`config.mk`:
```
export PLATFORM = ihp-sg13g2
export DESIGN_NAME = hack_cpu_bus
export DESIGN_NICKNAME = d
export VERILOG_FILES = /design/src/rtl/hack_cpu_pkg.sv /design/src/rtl/hack_alu.sv /design/src/rtl/hack_cpu_bus.sv
export SDC_FILE = /design/constraint.sdc
export NUM_CORES = 1
export LEC_CHECK = 0
export ABC_AREA = 1
export CORE_MARGIN = 24
export CORE_UTILIZATION = 60
export CTS_BUF_LIST = sg13g2_buf_8
export CTS_CLUSTER_SIZE = 4
export DETAILED_ROUTE_END_ITERATION = 10
export DONT_BUFFER_PORTS = 1
export PLACE_DENSITY_LB_ADDON = 0.2
export SLEW_MARGIN = 20
export SYNTH_ARGS = -nofsm -noshare
export SYNTH_HDL_FRONTEND = slang
export SYNTH_HIERARCHICAL = 1
export SYNTH_SLANG_ARGS = --single-unit
```
`constraint.sdc`:
```
create_clock -name clk -period 8.4 [get_ports clk]
set_input_delay 0.42 -clock clk [delete_from_list [all_inputs] [get_ports clk]]
set_output_delay 0.42 -clock clk [all_outputs]
set_load 0.01 [all_outputs]
```
`src/rtl/hack_cpu_pkg.sv`:
```
`default_nettype none
// ============================================================================
//  Module      : hack_cpu_pkg
//  Description : Shared types and constants for the Hack CPU bus core:
//                FSM state encoding, jump-condition codes and the bit
//                positions of the C-instruction fields.
//  Revision    : 1.0  initial release
// ============================================================================
package hack_cpu_pkg;

  // Sequencer states of the multi-cycle core
  typedef enum logic [2:0] {
    ST_FETCH  = 3'd0,
    ST_DECODE = 3'd1,
    ST_MREAD  = 3'd2,
    ST_EXEC   = 3'd3,
    ST_MWRITE = 3'd4
  } state_t;

  // Jump-condition codes (instruction bits [2:0])
  localparam logic [2:0] c_jmp_none = 3'b000;
  localparam logic [2:0] c_jgt      = 3'b001;
  localparam logic [2:0] c_jeq      = 3'b010;
  localparam logic [2:0] c_jge      = 3'b011;
  localparam logic [2:0] c_jlt      = 3'b100;
  localparam logic [2:0] c_jne      = 3'b101;
  localparam logic [2:0] c_jle      = 3'b110;
  localparam logic [2:0] c_jmp      = 3'b111;

  // C-instruction field positions; all fields live in the low 16 bits
  localparam int c_inst_w      = 16;
  localparam int c_bit_a       = 12;  // y operand select: 1 = M, 0 = A
  localparam int c_bit_zx      = 11;
  localparam int c_bit_nx      = 10;
  localparam int c_bit_zy      = 9;
  localparam int c_bit_ny      = 8;
  localparam int c_bit_f       = 7;
  localparam int c_bit_no      = 6;
  localparam int c_bit_dest_a  = 5;
  localparam int c_bit_dest_d  = 4;
  localparam int c_bit_dest_m  = 3;
  localparam int c_jump_msb    = 2;
  localparam int c_jump_lsb    = 0;

endpackage : hack_cpu_pkg
`default_nettype wire

```
`src/rtl/hack_alu.sv`:
```
`default_nettype none
// ============================================================================
//  Module      : hack_alu
//  Description : Width-parametrised Hack ALU. Six control bits condition the
//                operands (zero / negate), pick add or and, and optionally
//                negate the result. Flags report zero and sign of the result.
//  Revision    : 1.0  initial release
// ============================================================================
module hack_alu #(
  parameter int WIDTH = 16
) (
  input  logic [WIDTH-1:0] x,
  input  logic [WIDTH-1:0] y,
  input  logic             zx,
  input  logic             nx,
  input  logic             zy,
  input  logic             ny,
  input  logic             f,
  input  logic             no,
  output logic [WIDTH-1:0] out,
  output logic             zr,
  output logic             ng
);

  logic [WIDTH-1:0] w_x_z;
  logic [WIDTH-1:0] w_x_n;
  logic [WIDTH-1:0] w_y_z;
  logic [WIDTH-1:0] w_y_n;
  logic [WIDTH-1:0] w_fn;

  // Operand conditioning, function select and output negation
  always_comb begin
    w_x_z = zx ? '0 : x;
    w_x_n = nx ? ~w_x_z : w_x_z;
    w_y_z = zy ? '0 : y;
    w_y_n = ny ? ~w_y_z : w_y_z;
    w_fn  = f ? (w_x_n + w_y_n) : (w_x_n & w_y_n);
    out   = no ? ~w_fn : w_fn;
    zr    = (out == '0);
    ng    = out[WIDTH-1];
  end

endmodule : hack_alu
`default_nettype wire

```
`src/rtl/hack_cpu_bus.sv`:
```
`default_nettype none
// ============================================================================
//  Module      : hack_cpu_bus
//  Description : Multi-cycle Hack CPU with separate request/ready instruction
//                and data buses. One instruction is walked through
//                FETCH -> DECODE -> [MREAD] -> EXEC -> [MWRITE]; each bus
//                request holds its address/data until the matching ready.
//  Revision    : 1.0  initial release
// ============================================================================
module hack_cpu_bus
  import hack_cpu_pkg::*;
#(
  parameter int               WIDTH    = 16,
  parameter logic [WIDTH-1:0] RESET_PC = '0
) (
  input  logic             clk,
  input  logic             rst_n,
  // instruction bus
  output logic             imem_req,
  output logic [WIDTH-1:0] imem_addr,
  input  logic             imem_ready,
  input  logic [WIDTH-1:0] imem_rdata,
  // data bus
  output logic             dmem_req,
  output logic             dmem_we,
  output logic [WIDTH-1:0] dmem_addr,
  output logic [WIDTH-1:0] dmem_wdata,
  input  logic             dmem_ready,
  input  logic [WIDTH-1:0] dmem_rdata,
  // status
  output logic [WIDTH-1:0] pc,
  output logic             retire
);

  // --------------------------------------------------------------------------
  // Architectural and sequencing state
  // --------------------------------------------------------------------------
  state_t           r_state;
  logic [WIDTH-1:0] r_pc;
  logic [WIDTH-1:0] r_a;
  logic [WIDTH-1:0] r_d;
  logic [WIDTH-1:0] r_ir;
  logic [WIDTH-1:0] r_m;
  logic [WIDTH-1:0] r_addr_q;   // M-write address: A before the EXEC update
  logic [WIDTH-1:0] r_res_q;    // M-write data: ALU result of EXEC

  // --------------------------------------------------------------------------
  // Instruction decode
  // --------------------------------------------------------------------------
  logic             w_is_c;
  logic             w_abit;
  logic             w_dest_a;
  logic             w_dest_d;
  logic             w_dest_m;
  logic [2:0]       w_jump;
  logic [WIDTH-1:0] w_alu_y;
  logic [WIDTH-1:0] w_alu_out;
  logic             w_zr;
  logic             w_ng;
  logic             w_jump_taken;
  logic [WIDTH-1:0] w_pc_inc;
  logic             w_unused_ir;

  assign w_is_c   = r_ir[WIDTH-1];
  assign w_abit   = r_ir[c_bit_a];
  assign w_dest_a = r_ir[c_bit_dest_a];
  assign w_dest_d = r_ir[c_bit_dest_d];
  assign w_dest_m = r_ir[c_bit_dest_m];
  assign w_jump   = r_ir[c_jump_msb:c_jump_lsb];

  // Bits between the opcode and the a-bit carry no meaning in a C-instruction
  assign w_unused_ir = ^r_ir[WIDTH-2:c_bit_a+1];

  // y operand is memory when the a-bit is set, otherwise the A register
  assign w_alu_y  = w_abit ? r_m : r_a;

  // Sequential pc wraps naturally at 2^WIDTH
  assign w_pc_inc = r_pc + {{(WIDTH-1){1'b0}}, 1'b1};

  hack_alu #(
    .WIDTH (WIDTH)
  ) u_alu (
    .x   (r_d),
    .y   (w_alu_y),
    .zx  (r_ir[c_bit_zx]),
    .nx  (r_ir[c_bit_nx]),
    .zy  (r_ir[c_bit_zy]),
    .ny  (r_ir[c_bit_ny]),
    .f   (r_ir[c_bit_f]),
    .no  (r_ir[c_bit_no]),
    .out (w_alu_out),
    .zr  (w_zr),
    .ng  (w_ng)
  );

  // Jump condition from the ALU flags of the current result
  always_comb begin
    w_jump_taken = 1'b0;
    case (w_jump)
      c_jmp_none: w_jump_taken = 1'b0;
      c_jgt:      w_jump_taken = !w_zr && !w_ng;
      c_jeq:      w_jump_taken = w_zr;
      c_jge:      w_jump_taken = !w_ng;
      c_jlt:      w_jump_taken = w_ng;
      c_jne:      w_jump_taken = !w_zr;
      c_jle:      w_jump_taken = w_zr || w_ng;
      c_jmp:      w_jump_taken = 1'b1;
      default:    w_jump_taken = 1'b0;
    endcase
  end

  // --------------------------------------------------------------------------
  // Sequencer: advances on bus readies and commits architectural state
  // --------------------------------------------------------------------------
  always_ff @(posedge clk or negedge rst_n) begin
    if (!rst_n) begin
      r_state  <= ST_FETCH;
      r_pc     <= RESET_PC;
      r_a      <= '0;
      r_d      <= '0;
      r_ir     <= '0;
      r_m      <= '0;
      r_addr_q <= '0;
      r_res_q  <= '0;
    end else begin
      case (r_state)
        ST_FETCH: begin
          if (imem_ready) begin
            r_ir    <= imem_rdata;
            r_state <= ST_DECODE;
          end
        end

        ST_DECODE: begin
          if (!w_is_c) begin
            r_a     <= r_ir;
            r_pc    <= w_pc_inc;
            r_state <= ST_FETCH;
          end else if (w_abit) begin
            r_state <= ST_MREAD;
          end else begin
            r_state <= ST_EXEC;
          end
        end

        ST_MREAD: begin
          if (dmem_ready) begin
            r_m     <= dmem_rdata;
            r_state <= ST_EXEC;
          end
        end

        ST_EXEC: begin
          // Jump target and M-write address both use A from before this update
          if (w_dest_a) r_a <= w_alu_out;
          if (w_dest_d) r_d <= w_alu_out;
          r_pc     <= w_jump_taken ? r_a : w_pc_inc;
          r_addr_q <= r_a;
          r_res_q  <= w_alu_out;
          r_state  <= w_dest_m ? ST_MWRITE : ST_FETCH;
        end

        ST_MWRITE: begin
          if (dmem_ready) begin
            r_state <= ST_FETCH;
          end
        end

        default: r_state <= ST_FETCH;
      endcase
    end
  end

  // --------------------------------------------------------------------------
  // Bus and status outputs, decoded from registered state only (plus the
  // write-ready that completes MWRITE). The state register resets
  // asynchronously, so requests drop the moment rst_n falls; the fetch
  // request is additionally gated because FETCH is also the reset state.
  // --------------------------------------------------------------------------
  assign imem_req   = rst_n && (r_state == ST_FETCH);
  assign imem_addr  = r_pc;

  assign dmem_req   = (r_state == ST_MREAD) || (r_state == ST_MWRITE);
  assign dmem_we    = (r_state == ST_MWRITE);
  assign dmem_addr  = (r_state == ST_MWRITE) ? r_addr_q : r_a;
  assign dmem_wdata = r_res_q;

  assign pc         = r_pc;

  assign retire = ((r_state == ST_DECODE) && !w_is_c)
               || ((r_state == ST_EXEC)   && !w_dest_m)
               || ((r_state == ST_MWRITE) && dmem_ready);

endmodule : hack_cpu_bus
`default_nettype wire

```
[After elaboration in Yosys (flattened, before gate mapping)]
Index checks and enable logic that the tools add are counted.
Word-level totals
  word-level logic and storage cells: 75
  input port bits: 36
  flip-flop bits (word level): 115
  output and inout bits: 68
Operators by class
  equal/unequal tests: 16
  multiplexer cells: 22
  $add $sub $neg: 2
  bitwise operators: 4
  reductions and logical operators: 23
Operators by type and width (count)
  2-to-1 mux 16 bit: 12
  one-hot mux 16 bit (2 select lines): 2
  NOT 16 bit: 3
  adder 16 x 1 -> 16 bit (second input constant): 1
  adder 16 bit: 1
  bitwise AND 16 bit: 1
  zero test 16 bit: 1
  == test 3 bit (second input constant): 5
  one-hot mux 3 bit (5 select lines): 1
  == test 3 x 2 -> 1 bit (second input constant): 4
  2-to-1 mux 3 bit: 4
  != test 2 bit (second input constant): 4
  one-hot mux 1 bit (8 select lines): 1
  AND reduction 2 bit: 4
  == test 3 x 1 -> 1 bit (second input constant): 2
  zero test 3 bit: 2
  AND reduction 3 bit: 2
  logical AND 1 bit: 5
  zero test 1 bit: 4
  logical OR 1 bit: 4
  2-to-1 mux 2 bit: 1
  != test 2 x 1 -> 1 bit (second input constant): 1
  nonzero test 2 bit: 1
  2-to-1 mux 1 bit: 1

[Logic depth before layout (Yosys ltp)]
Gate-level depths: netlist (run 1).
  depth in word-level cells: 14
  mapped depth: 36

[Modules after synthesis]
Netlist (run 1), hierarchy kept.
By module, submodules not included
  hack_cpu_bus: seq. area each 5633.7 um^2, cells an instance 579, area each 9668.6 um^2, instances 1
  hack_alu: seq. area each 0.0 um^2, cells an instance 265, area each 2556.5 um^2, instances 1

[Worst setup path before layout (run 1)]
OpenSTA, ideal clock, no wires.
  path kind: register to register
  start: register r_ir[12]
  end: register r_pc[8] (netlist: imem_addr[8])
  setup time: 128 ps
  stages on the path, launching flop included: 30
  data arrival time: 2605 ps
  buffers on the path: 3
  clock period less this slack: 2733 ps
  slack: 5667 ps
  path through: dfrbpq_1 -> buf_1 -> buf_1 -> nand2_1 -> o21ai_1 -> nand2_1 -> xnor2_1 -> xnor2_1 -> nor2b_2 -> nor2b_2 -> nand2_2 -> nand3_1 -> nand2_1 -> nor2_1 -> xnor2_1 -> nor4_2 -> nand2_1 -> nor3_2 -> nand3_1 -> nor3_1 -> nand3_1 -> nor2_2 -> nand2_1 -> o21ai_1 -> a21o_1 -> nand2_1 -> inv_4 -> buf_2 -> a22oi_1 -> o21ai_1
Between the ends
  cells in the longest elaborated chain, start to end: 14
  elaborated cells on any way between the ends: 17
  those cells by class: 1 x add/sub; 8 x mux; 3 x bitwise; 5 x reduce/logical
Ends and longest elaborated chain
  from (decl): line hack_cpu_bus.sv:42  | logic [WIDTH-1:0] r_ir;
  from (signal assigned): line hack_cpu_bus.sv:129  | r_ir <= imem_rdata;
  2-to-1 mux 16 bit (*): line hack_cpu_bus.sv:75  | assign w_alu_y = w_abit ? r_m : r_a;
  via w_alu_y[2]: line hack_cpu_bus.sv:56  | logic [WIDTH-1:0] w_alu_y;
  2-to-1 mux 16 bit (*): line hack_alu.sv:35  | w_y_z = zy ? '0 : y;
  NOT 16 bit: line hack_alu.sv:36  | w_y_n = ny ? ~w_y_z : w_y_z;
  2-to-1 mux 16 bit (*): line hack_alu.sv:36
  adder 16 bit (*): line hack_alu.sv:37  | w_fn = f ? (w_x_n + w_y_n) : (w_x_n & w_y_n);
  2-to-1 mux 16 bit (*): line hack_alu.sv:37
  NOT 16 bit: line hack_alu.sv:38  | out = no ? ~w_fn : w_fn;
  2-to-1 mux 16 bit (*): line hack_alu.sv:38
  via w_alu_out[5]: line hack_cpu_bus.sv:57  | logic [WIDTH-1:0] w_alu_out;
  zero test 16 bit (*): line hack_alu.sv:39  | zr = (out == '0);
  via w_zr: line hack_cpu_bus.sv:58  | logic w_zr;
  zero test 1 bit: line hack_cpu_bus.sv:101, hack_cpu_bus.sv:105
  logical AND 1 bit: line hack_cpu_bus.sv:101  | c_jgt: w_jump_taken = !w_zr && !w_ng;
  one-hot mux 1 bit (8 select lines) (*): line hack_cpu_bus.sv:99  | case (w_jump)
  2-to-1 mux 16 bit (*): line hack_cpu_bus.sv:157  | r_pc <= w_jump_taken ? r_a : w_pc_inc;
  one-hot mux 16 bit (2 select lines) (*): line hack_cpu_bus.sv:126  | case (r_state)
  to (signal assigned): line hack_cpu_bus.sv:137  | r_pc <= w_pc_inc;
  to (signal assigned): line hack_cpu_bus.sv:157
  to (decl): line hack_cpu_bus.sv:39  | logic [WIDTH-1:0] r_pc;
Mark *: on every way through the listed nets, which the timed path passes. The rest lies on a longest branch.
A chain may end at the register's enable or synchronous reset.

[Worst setup path after layout (run 1)]
  start: register r_ir[12]
  end: register r_pc[7] (netlist: imem_addr[7])
Between the ends
  cells in the longest elaborated chain, start to end: 14
  elaborated cells on any way between the ends: 17
  those cells by class: 1 x add/sub; 8 x mux; 3 x bitwise; 5 x reduce/logical
Ends and longest elaborated chain (line)
  2-to-1 mux 16 bit (*): hack_cpu_bus.sv:75
  via w_alu_y[5]: hack_cpu_bus.sv:56
  2-to-1 mux 16 bit (*): hack_alu.sv:35
  NOT 16 bit: hack_alu.sv:36
  2-to-1 mux 16 bit (*): hack_alu.sv:36
  adder 16 bit or bitwise AND 16 bit (tied branches): hack_alu.sv:37
  2-to-1 mux 16 bit (*): hack_alu.sv:37
  NOT 16 bit: hack_alu.sv:38
  2-to-1 mux 16 bit (*): hack_alu.sv:38
  via w_alu_out[5]: hack_cpu_bus.sv:57
  zero test 16 bit (*): hack_alu.sv:39
  via w_zr: hack_cpu_bus.sv:58
  zero test 1 bit: hack_cpu_bus.sv:101, hack_cpu_bus.sv:105
  logical AND 1 bit: hack_cpu_bus.sv:101
  one-hot mux 1 bit (8 select lines) (*): hack_cpu_bus.sv:99
  2-to-1 mux 16 bit (*): hack_cpu_bus.sv:157
  one-hot mux 16 bit (2 select lines) (*): hack_cpu_bus.sv:126
Marked as above.

==> results of run 1 <==
cells in the final DEF, fill, tap and decap left out, drive strengths merged:
cell / n
and3: 2
nand3: 27
nand2b: 4
a22oi: 9
dfrbpq: 115
mux2: 32
nor2: 67
nor3: 9
nor2b: 6
a21oi: 58
nand2: 171
and2: 1
xor2: 7
or2: 3
inv: 118
nor4: 1
nand4: 3
xnor2: 54
buf: 99
o21ai: 100
a21o: 7
a221oi: 1
nand3b: 1
cell type report:
type	count	area (sq um)
inverters	105	610
fillers	974	6640
flip-flops and latches	115	5630
multi-input cells	563	5470
clock buffers	49	1160
clock inverters	13	70.8
repair buffers	50	363
sequential cells by signal (all words and copies together), names as in the netlist:
signal and count:
r_state 3, r_a 16, dmem_wdata 16, imem_addr 16
r_m 16, r_d 16, r_addr_q 16, r_ir 16
cell families after synthesis:
| family | synth area share |
|---|---|
| and+or+nand+nor | 0.193 |
| AOI/OAI and AO/OA | 0.134 |
| buffers and inverters | 0.0917 |
| DFF | 0.461 |
| xor gates and xnor gates | 0.0724 |
| muxes | 0.0475 |
per-stage QoR:
step                 util  area (sq um)  setup slack, ps
global placement    0.606         12100             4970
detailed placement  0.606         12100             4800
finish              0.667         13300             4750
CTS                 0.667         13300             4750
global route        0.667         13300             4400
floorplan               -         12200             5670
final timing paths:
path / startpoint / endpoint / slack, ps / cells after the start
worst max-delay path: r_ir[12]$_DFFE_PN0P_ / imem_addr[7]$_DFFE_PN0P_ / 4750 / 30
worst min-delay path: rst_n / dmem_wdata[6]$_DFFE_PN0P_ / 230 / 0
worst max register to register: r_ir[12]$_DFFE_PN0P_ / imem_addr[7]$_DFFE_PN0P_ / 4750 / 30
worst min register to register: r_addr_q[4]$_DFFE_PN0P_ / r_addr_q[4]$_DFFE_PN0P_ / 300 / 2
max in group asynchronous: rst_n / r_m[11]$_DFFE_PN0P_ / 8100 / 0
min in group clk: imem_rdata[1] / r_ir[1]$_DFFE_PN0P_ / 240 / 2
layer usage:
layer	track usage	wire length, um	vias up
Metal1	-	-	2864
Metal2	0.225	12400	2668
Metal3	0.155	11600	164
Metal4	0.00258	1020	2
Metal5	0	5	-
==> summary.txt, run 1 <==
Setup path
  – Critical path class: flip-flop to flip-flop
  – Crit end category: flip-flop
  – Slowest cell on the critical path: dfrbpq_1
  – WP data required: 8560 ps
  – Buf+Inv Stages, Crit Path: 7
  – Worst path arrival time: 3820 ps
  – CP peak stage delay: 230 ps
  – Crit start category: flip-flop
  – Critical Path Fanout Max: 8
  – Crit-path leading delay family: simple AND/OR/NAND/NOR gates

Place
  – I/O Buffers: 0
  – Hpwl dp: 19100 um
  – Placed cells: 833
  – Placer Congestion: 0.530

Layout
  – Share of cells above drive strength 1: 0.0883
  – Fin cells: 895
  – Syn-to-layout area delta: 8.82%
  – Final Net Count: 920
  – Antenna diodes: 0

Yosys
  – Synth area leaders: dfrbpq_1 46%, nand2_1 9.4%, o21ai_1 7.4%
  – Register area share after synthesis: 0.461
  – Mapped Nets: 880
  – Post-synthesis register bit count: 115
  – Post-synth top flop: dfrbpq_1
  – Commonest cells post-synth: 158 x nand2_1, 115 x dfrbpq_1, 100 x o21ai_1
  – Post-Syn Area per Cell: 14.5 sq um
  – Cell taking the most area after synthesis: dfrbpq_1
  – Netlist cell types: 34
  – Gate count of the mapped netlist: 844
  – Most common cell in the netlist: nand2_1
  – Post-synth top area share: 0.461
  – Mapped Area: 12200 sq um
  – Ys Warns: 4

Timing
  – Worst-Margin Slew: 450 ps
  – Final Max Slew Viols: 0
  – Max-fanout violation count: 1
  – Final Skew: 5.65 ps
  – Post-route minimum period: 3650 ps
  – Max Fclk: 274 MHz
  – Setup Viol. Count Final: 0
  – TNS Setup: 0 ps
  – Max_slew headroom: 0.820
  – Hold WS: 230 ps
  – Final hold viol count: 0
  – Period utilisation layout: 0.435
  – Unrepaired setup endpoints after global routing: no

Clocking
  – Root buf cell: buf_8
  – Cts repair resizes: 0
  – Clock buffer depth: 3
  – Worst-Skew Late Latency: 300 ps
  – # hold bufs at CTS: 0
  – H-tree Lvls: 5
  – TritonCTS Buffers: 49
  – CTS clk-pin slew, worst paths: 30 ps
  – # Post-CTS Setup Buffers: 0
  – CTS sink cnt: 115
  – CTS tree: built

Detailed routing
  – Per-cell routed wire length: 28.0 um
  – DRT iter0 DRCs: 355
  – DR vias: 5698
  – Via density: 6.37
  – Final WL: 25100 um
  – Router iterations before antenna repair: 4
  – DR DRC count: 0
  – Final ANT Viol Nets: 0

Run status
  – Status: finished with violations
  – Failing checks: fanout limit

Die
  – Io pins: 104
  – Starting Density: 0.613
  – Chip Width: 191 um
  – Core Area: 19900 sq um
  – Tapcells: 0
  – Die area: 36400 sq um
  – Die Ht: 191 um
  – Core Rows: 37

Worst hold path
  – Worst Hold Class: input pin to async pin

GRT
  – Global-route wire length before repair: 38800 um
  – Vias in the first global route: 5737
  – Largest net degree at the start of global routing: 117
  – GRT overflow: 0
  – Gr usage total: 0.0937
  – Initial antenna violation count: 0

Job
  – Maxcap violations: 0
Power of run 1 is left out: the tool's default activity adds up to more than one toggle a clock period on the data nets, which glitch-free logic cannot reach.
==> run 2: changes to the inputs <==
==> constraint.sdc (replaced) <==
create_clock -name clk -period 3.65 [get_ports clk]
set_input_delay 0.1825 -clock clk [delete_from_list [all_inputs] [get_ports clk]]
set_output_delay 0.1825 -clock clk [all_outputs]
set_load 0.01 [all_outputs]
==> run 2 against run 1 <==
Compared with the run above: the run still ends with fanout limit unresolved; worst hold slack worse by 230 ps; first-iteration DRC count rose by 31%; register-to-register slack worse by 4400 ps; final cell count rose by 2.1%; global-route usage stayed put; wire length rose by 1.6%; clock skew is 7.8 ps higher; clock-buffer cell count stayed put; flip-flop and latch count did not move; final area increased by 2.3%; critical path type unchanged; highest routed layer unchanged.
==> summary.txt, run 2 (synthesis gave the netlist of run 1 again) <==
Worst hold path
  – Worst Hold Class: input pin to async pin

Setup path
  – Crit Reg-Reg Startpoint: r_ir[12]$_DFFE_PN0P_
  – Critical Path Start: r_ir[12]$_DFFE_PN0P_
  – Worst path arrival time: 3510 ps (-310 ps)
  – R2r setup slk: 300 ps (-4440 ps)
  – Crit-path leading delay family: simple AND/OR/NAND/NOR gates
  – Buf+Inv Stages, Crit Path: 4 (-3)
  – WP data required: 3810 ps (-4750 ps)
  – CP peak stage delay: 260 ps (+30 ps)
  – Crit end category: flip-flop
  – Slowest cell on the critical path: dfrbpq_1
  – CP most frequent cell: nand2_1
  – Crit Reg-Reg Endpoint: imem_addr[7]$_DFFE_PN0P_
  – Critical path class: flip-flop to flip-flop
  – Crit start category: flip-flop
  – Critical Path Fanout Max: 8 (unchanged)
  – Reg2reg path depth: 27 (-10%)
  – Stages on worst setup path: 27 (-10%)
  – Critical path endpoint: imem_addr[7]$_DFFE_PN0P_

Place
  – I/O Buffers: 0 (unchanged)
  – Placer Congestion: 0.524 (-1.2%)
  – Placed Instance Area: 12100 sq um (+0.12%)
  – Pre-CTS setup slack: 213 ps (-4590 ps)
  – Hpwl dp: 18900 um (-0.81%)

Job
  – Maxcap violations: 0 (unchanged)

Timing
  – Worst-Margin Slew: 484 ps (+34.3 ps)
  – Max-fanout violation count: 1 (unchanged)
  – Period utilisation layout: 0.917 (+0.482)
  – Final Max Slew Viols: 0 (unchanged)
  – Final hold viol count: 0 (unchanged)
  – Unrepaired setup endpoints after global routing: no
  – Final Skew: 13.5 ps (+7.84 ps)
  – Max_slew headroom: 0.807 (-0.0137)
  – Min setup slack post-route: 304 ps (-4440 ps)
  – TNS Setup: 0 ps (unchanged)
  – Setup Viol. Count Final: 0 (unchanged)
  – Max Fclk: 299 MHz (+9.2%)
  – Post-route minimum period: 3350 ps (-308 ps)

GRT
  – GRT overflow: 0 (unchanged)
  – Largest net degree at the start of global routing: 117 (unchanged)
  – Global-route wire length before repair: 38700 um (-0.11%)
  – Initial antenna violation count: 0 (unchanged)
  – Vias in the first global route: 5663 (-1.3%)
  – Gr usage total: 0.0937 (unchanged)

Die
  – Tapcells: 0 (unchanged)
  – Chip Width: 191 um (unchanged)
  – Io pins: 104 (unchanged)
  – Core Area: 19900 sq um (unchanged)
  – Starting Density: 0.613 (unchanged)
  – Die area: 36400 sq um (unchanged)
  – Core Rows: 37 (unchanged)
  – Die Ht: 191 um (unchanged)

Layout
  – Share of cells above drive strength 1: 0.0908 (+0.00254)
  – Most frequent cells in the layout: 157 x nand2_1, 115 x dfrbpq_1, 111 x inv_1, 100 x o21ai_1, 65 x nor2_1
  – Fillers: 954 (-2.1%)
  – Final Net Count: 939 (+2.1%)
  – Design Area, Final: 13600 sq um (+2.3%)
  – Antenna diodes: 0 (unchanged)
  – Syn-to-layout area delta: 11.4%
  – Commonest non-fill, non-tap cell in the layout: nand2_1

Clocking
  – Root buf cell: buf_8
  – CTS clk-pin slew, worst paths: 30 ps (about the same)
  – Clock buffer depth: 3 (unchanged)
  – CTS sink cnt: 115 (unchanged)
  – Worst-Skew Late Latency: 300 ps (about the same)
  – H-tree Lvls: 5 (unchanged)
  – TritonCTS Buffers: 49 (unchanged)
  – # Post-CTS Setup Buffers: 0 (unchanged)
  – CTS tree: built

Run status
  – Failing checks: fanout limit
  – Status: finished with violations

Detailed routing
  – DR WL Metal4: 1180 um (+17%)
  – Final ANT Viol Nets: 0 (unchanged)
  – Per-cell routed wire length: 27.9 um (-0.50%)
  – DRT iter0 DRCs: 466 (+31%)
  – Router iterations before antenna repair: 5 (+1)
  – Via density: 6.42 (+0.89%)
  – DR DRC count: 0 (unchanged)
  – DR vias: 5871 (+3.0%)
  – Final WL: 25500 um (+1.6%)
  – WL Metal2: 12600 um (+1.0%)
  – Metal3 wire length: 11700 um (+0.50%)
[run 2: cell types whose count changed in the layout (fill, tap and decap cells not counted), sizes merged]
cell         previous run  this run
buf                    99       101
dlygate4sd3             0        17
[run 2: worst min-delay path by stage]
stage / slack [ps] / to / depth (start not counted) / startpoint
after CTS: 0.3 / r_ir[7]$_DFFE_PN0P_ / 2 / imem_rdata[7]
after detailed placement: 290 / r_addr_q[11]$_DFFE_PN0P_ / 2 / r_addr_q[11]$_DFFE_PN0P_
final: 1 / r_ir[15]$_DFFE_PN0P_ / 0 / rst_n
after global placement: 290 / r_addr_q[5]$_DFFE_PN0P_ / 2 / r_addr_q[5]$_DFFE_PN0P_
after global routing: 0.3 / r_m[3]$_DFFE_PN0P_ / 1 / dmem_rdata[3]
after floorplan: 270 / r_ir[13]$_DFFE_PN0P_ / 2 / r_ir[13]$_DFFE_PN0P_
[run 2: repair_timing]
action,4_1_cts,5_1_grt
gates resized for setup,0,4
hold buffers,12,5
endpoints found under the hold margin,12,5
endpoints found under the setup margin,0,16
[run 2: cell type report]
| cell class | instances | area (sq um) | share of cell area |
|---|---|---|---|
| multi-input combinational | 563 | 5490 | 0.403 |
| inverter | 105 | 610 | 0.0448 |
| sequential | 115 | 5630 | 0.414 |
| clock buffer | 49 | 1160 | 0.0849 |
| timing repair buffer | 69 | 657 | 0.0482 |
| clock inverter | 13 | 70.8 | 0.00520 |
[run 2: per-layer routing]
metal	up-vias	GRT usage	part of all wire
Metal5	-	0	0.0021
Metal4	8	0	0.046
Metal3	215	0.153	0.46
Metal2	2748	0.230	0.49
Metal1	2900	-	-
[run 2: stage by stage]
stage	hold WS, ps	std cells	utilization
after floorplan	271	844	-
after global placement	292	835	0.606
after detailed placement	295	835	0.606
after CTS	0.252	909	0.678
after global routing	0.296	914	0.683
final	1.09	914	0.683
Power of run 2 is left out for the same reason.
==> run 3: changes to the inputs <==
--- a/config.mk
+++ b/config.mk
@@ -6,7 +6,6 @@
 export NUM_CORES = 1
 export LEC_CHECK = 0
 export ABC_AREA = 1
-export CORE_MARGIN = 24
 export CORE_UTILIZATION = 60
 export CTS_BUF_LIST = sg13g2_buf_8
 export CTS_CLUSTER_SIZE = 4
==> run 3 against run 2 <==
Compared with the run above: non-clock buffer count fell by 5; first-iteration DRC count fell by 12%; via count fell by 0.94%; flip-flop and latch count did not move; the run ends with hold timing, fanout limit unresolved; fmax rose by 3.2%; highest routed layer is now Metal4; final area fell by 0.77%; wire length fell by 1.4%.
==> summary.txt, run 3 (synthesis gave the netlist of run 1 again) <==
Run status
  – Status: finished with violations
  – Failing checks: hold timing, fanout limit

Clocking
  – TritonCTS Buffers: 49 (unchanged)
  – H-tree Lvls: 5 (unchanged)
  – CTS sink cnt: 115 (unchanged)
  – Root buf cell: buf_8
  – Worst-Skew Late Latency: 300 ps (about the same)
  – # Post-CTS Setup Buffers: 0 (unchanged)
  – CTS clk-pin slew, worst paths: 30 ps (about the same)
  – CTS tree: built
  – Clock buffer depth: 3 (unchanged)

GRT
  – Gr usage total: 0.107 (+0.0131)
  – Initial antenna violation count: 0 (unchanged)
  – Vias in the first global route: 5673 (+0.18%)
  – GRT overflow: 0 (unchanged)
  – Largest net degree at the start of global routing: 117 (unchanged)
  – Global-route wire length before repair: 38500 um (-0.65%)

Timing
  – Setup Viol. Count Final: 0 (unchanged)
  – TNS Setup: 0 ps (unchanged)
  – Final Skew: 12.1 ps (-1.38 ps)
  – Max Fclk: 308 MHz (+3.2%)
  – Final hold viol count: 2 (+2)
  – Final Max Slew Viols: 0 (unchanged)
  – Max_slew headroom: 0.826 (+0.0192)
  – Post-route minimum period: 3240 ps (-105 ps)
  – Max-fanout violation count: 1 (unchanged)
  – Period utilisation layout: 0.888 (-0.0287)
  – Unrepaired setup endpoints after global routing: no
  – Hold WS: -4.58 ps (-5.67 ps)
  – Worst-Margin Slew: 436 ps (-48.2 ps)

Layout
  – Most frequent cells in the layout: 157 x nand2_1, 115 x dfrbpq_1, 111 x inv_1, 100 x o21ai_1, 65 x nor2_1
  – Syn-to-layout area delta: 10.5%
  – Final Net Count: 934 (-0.53%)
  – Share of cells above drive strength 1: 0.0891 (-0.00170)
  – Antenna diodes: 0 (unchanged)
  – Commonest non-fill, non-tap cell in the layout: nand2_1

Place
  – Hpwl dp: 18700 um (-1.4%)
  – I/O Buffers: 0 (unchanged)
  – Placer Congestion: 0.547 (+4.3%)

Detailed routing
  – DR WL Metal4: 1360 um (+15%)
  – Router iterations before antenna repair: 4 (-1)
  – Per-cell routed wire length: 27.6 um (-0.85%)
  – DR DRC count: 0 (unchanged)
  – Metal3 wire length: 11500 um (-1.8%)
  – DR vias: 5816 (-0.94%)
  – DRT iter0 DRCs: 409 (-12%)
  – Final ANT Viol Nets: 0 (unchanged)
  – Final WL: 25100 um (-1.4%)
  – WL Metal2: 12300 um (-2.1%)
  – Via density: 6.40 (-0.39%)

Die
  – Chip Width: 178 um (-6.8%)
  – Starting Density: 0.615 (+0.00207)
  – Die area: 31600 sq um (-13%)
  – Tapcells: 0 (unchanged)
  – Core Rows: 37 (unchanged)
  – Core Area: 19900 sq um (-0.34%)
  – Io pins: 104 (unchanged)
  – Die Ht: 178 um (-6.8%)

Worst hold path
  – Worst Hold Class: input pin to async pin

Setup path
  – Crit Reg-Reg Endpoint: imem_addr[3]$_DFFE_PN0P_
  – Crit Reg-Reg Startpoint: r_ir[8]$_DFFE_PN0P_
  – Reg2reg path depth: 25 (-7.4%)
  – Worst path arrival time: 3410 ps (-100 ps)
  – Critical Path Fanout Max: 8 (unchanged)
  – Crit end category: flip-flop
  – R2r setup slk: 410 ps (+100 ps)
  – Critical path class: flip-flop to flip-flop
  – Critical Path Start: r_ir[8]$_DFFE_PN0P_
  – WP data required: 3820 ps (about the same)
  – Crit start category: flip-flop

Job
  – Maxcap violations: 0 (unchanged)
-- run 3: stage by stage --
stage               utilization  cell area, sq um  setup slack (ps)  std cells  hold WS, ps
global placement          0.609             12100               485        836          293
CTS                       0.680             13500               326        909         13.5
floorplan                     -             12200               917        844          271
global route              0.680             13500              3.21        909         4.63
finish                    0.680             13500               408        909        -4.58
detailed placement        0.609             12100               340        836          293
-- run 3: layout make-up --
cell class	count	area, sq um
inverter	105	610
multi-input combinational	563	5470
timing repair buffer	64	566
clock buffer	49	1160
fill	950	6360
clock inverter	13	70.8
sequential	115	5630
-- run 3: worst max-delay path by stage --
stage	to	cells past startpoint	slack, ps
6_report	imem_addr[3]$_DFFE_PN0P_	25	410
5_1_grt	imem_addr[4]$_DFFE_PN0P_	25	3
4_1_cts	imem_addr[3]$_DFFE_PN0P_	25	330
3_5_place_dp	imem_addr[3]$_DFFE_PN0P_	28	340
3_3_place_gp	imem_addr[3]$_DFFE_PN0P_	28	480
2_1_floorplan	imem_addr[8]$_DFFE_PN0P_	29	920
-- run 3: timing repair --
item | 4_1_cts | 5_1_grt
hold buffers | 11 | 0
resized for setup | 0 | 2
endpoints found under the setup margin | 0 | 14
hold endpoints to repair | 11 | 0
-- run 3: critical path, stage by stage (launching register included) --
cell and delay (ps):
dfrbpq_1 290, buf_1 190, buf_1 250, xnor2_1 170
nor2_1 80, inv_1 70, nor2_1 90, nor2_1 60
xnor2_1 100, xnor2_1 170, nor4_2 110, nand2_1 100
nor3_2 100, nand3_1 100, nor3_1 120, nand3_1 160
nor2_2 80, nand2_1 60, o21ai_1 50, a21o_1 150
nand2_2 140, inv_4 60, buf_1 160, nor2b_1 80
a21o_1 110, a21oi_1 60
-- run 3: per-layer routing --
metal / share of wire / global-route usage / vias to the layer above
Metal1: - / - / 2897
Metal4: 0.054 / 0.00501 / 0
Metal3: 0.46 / 0.173 / 213
Metal2: 0.49 / 0.258 / 2706
Metal5: 0 / 0 / -
Power of run 3 is left out for the same reason.
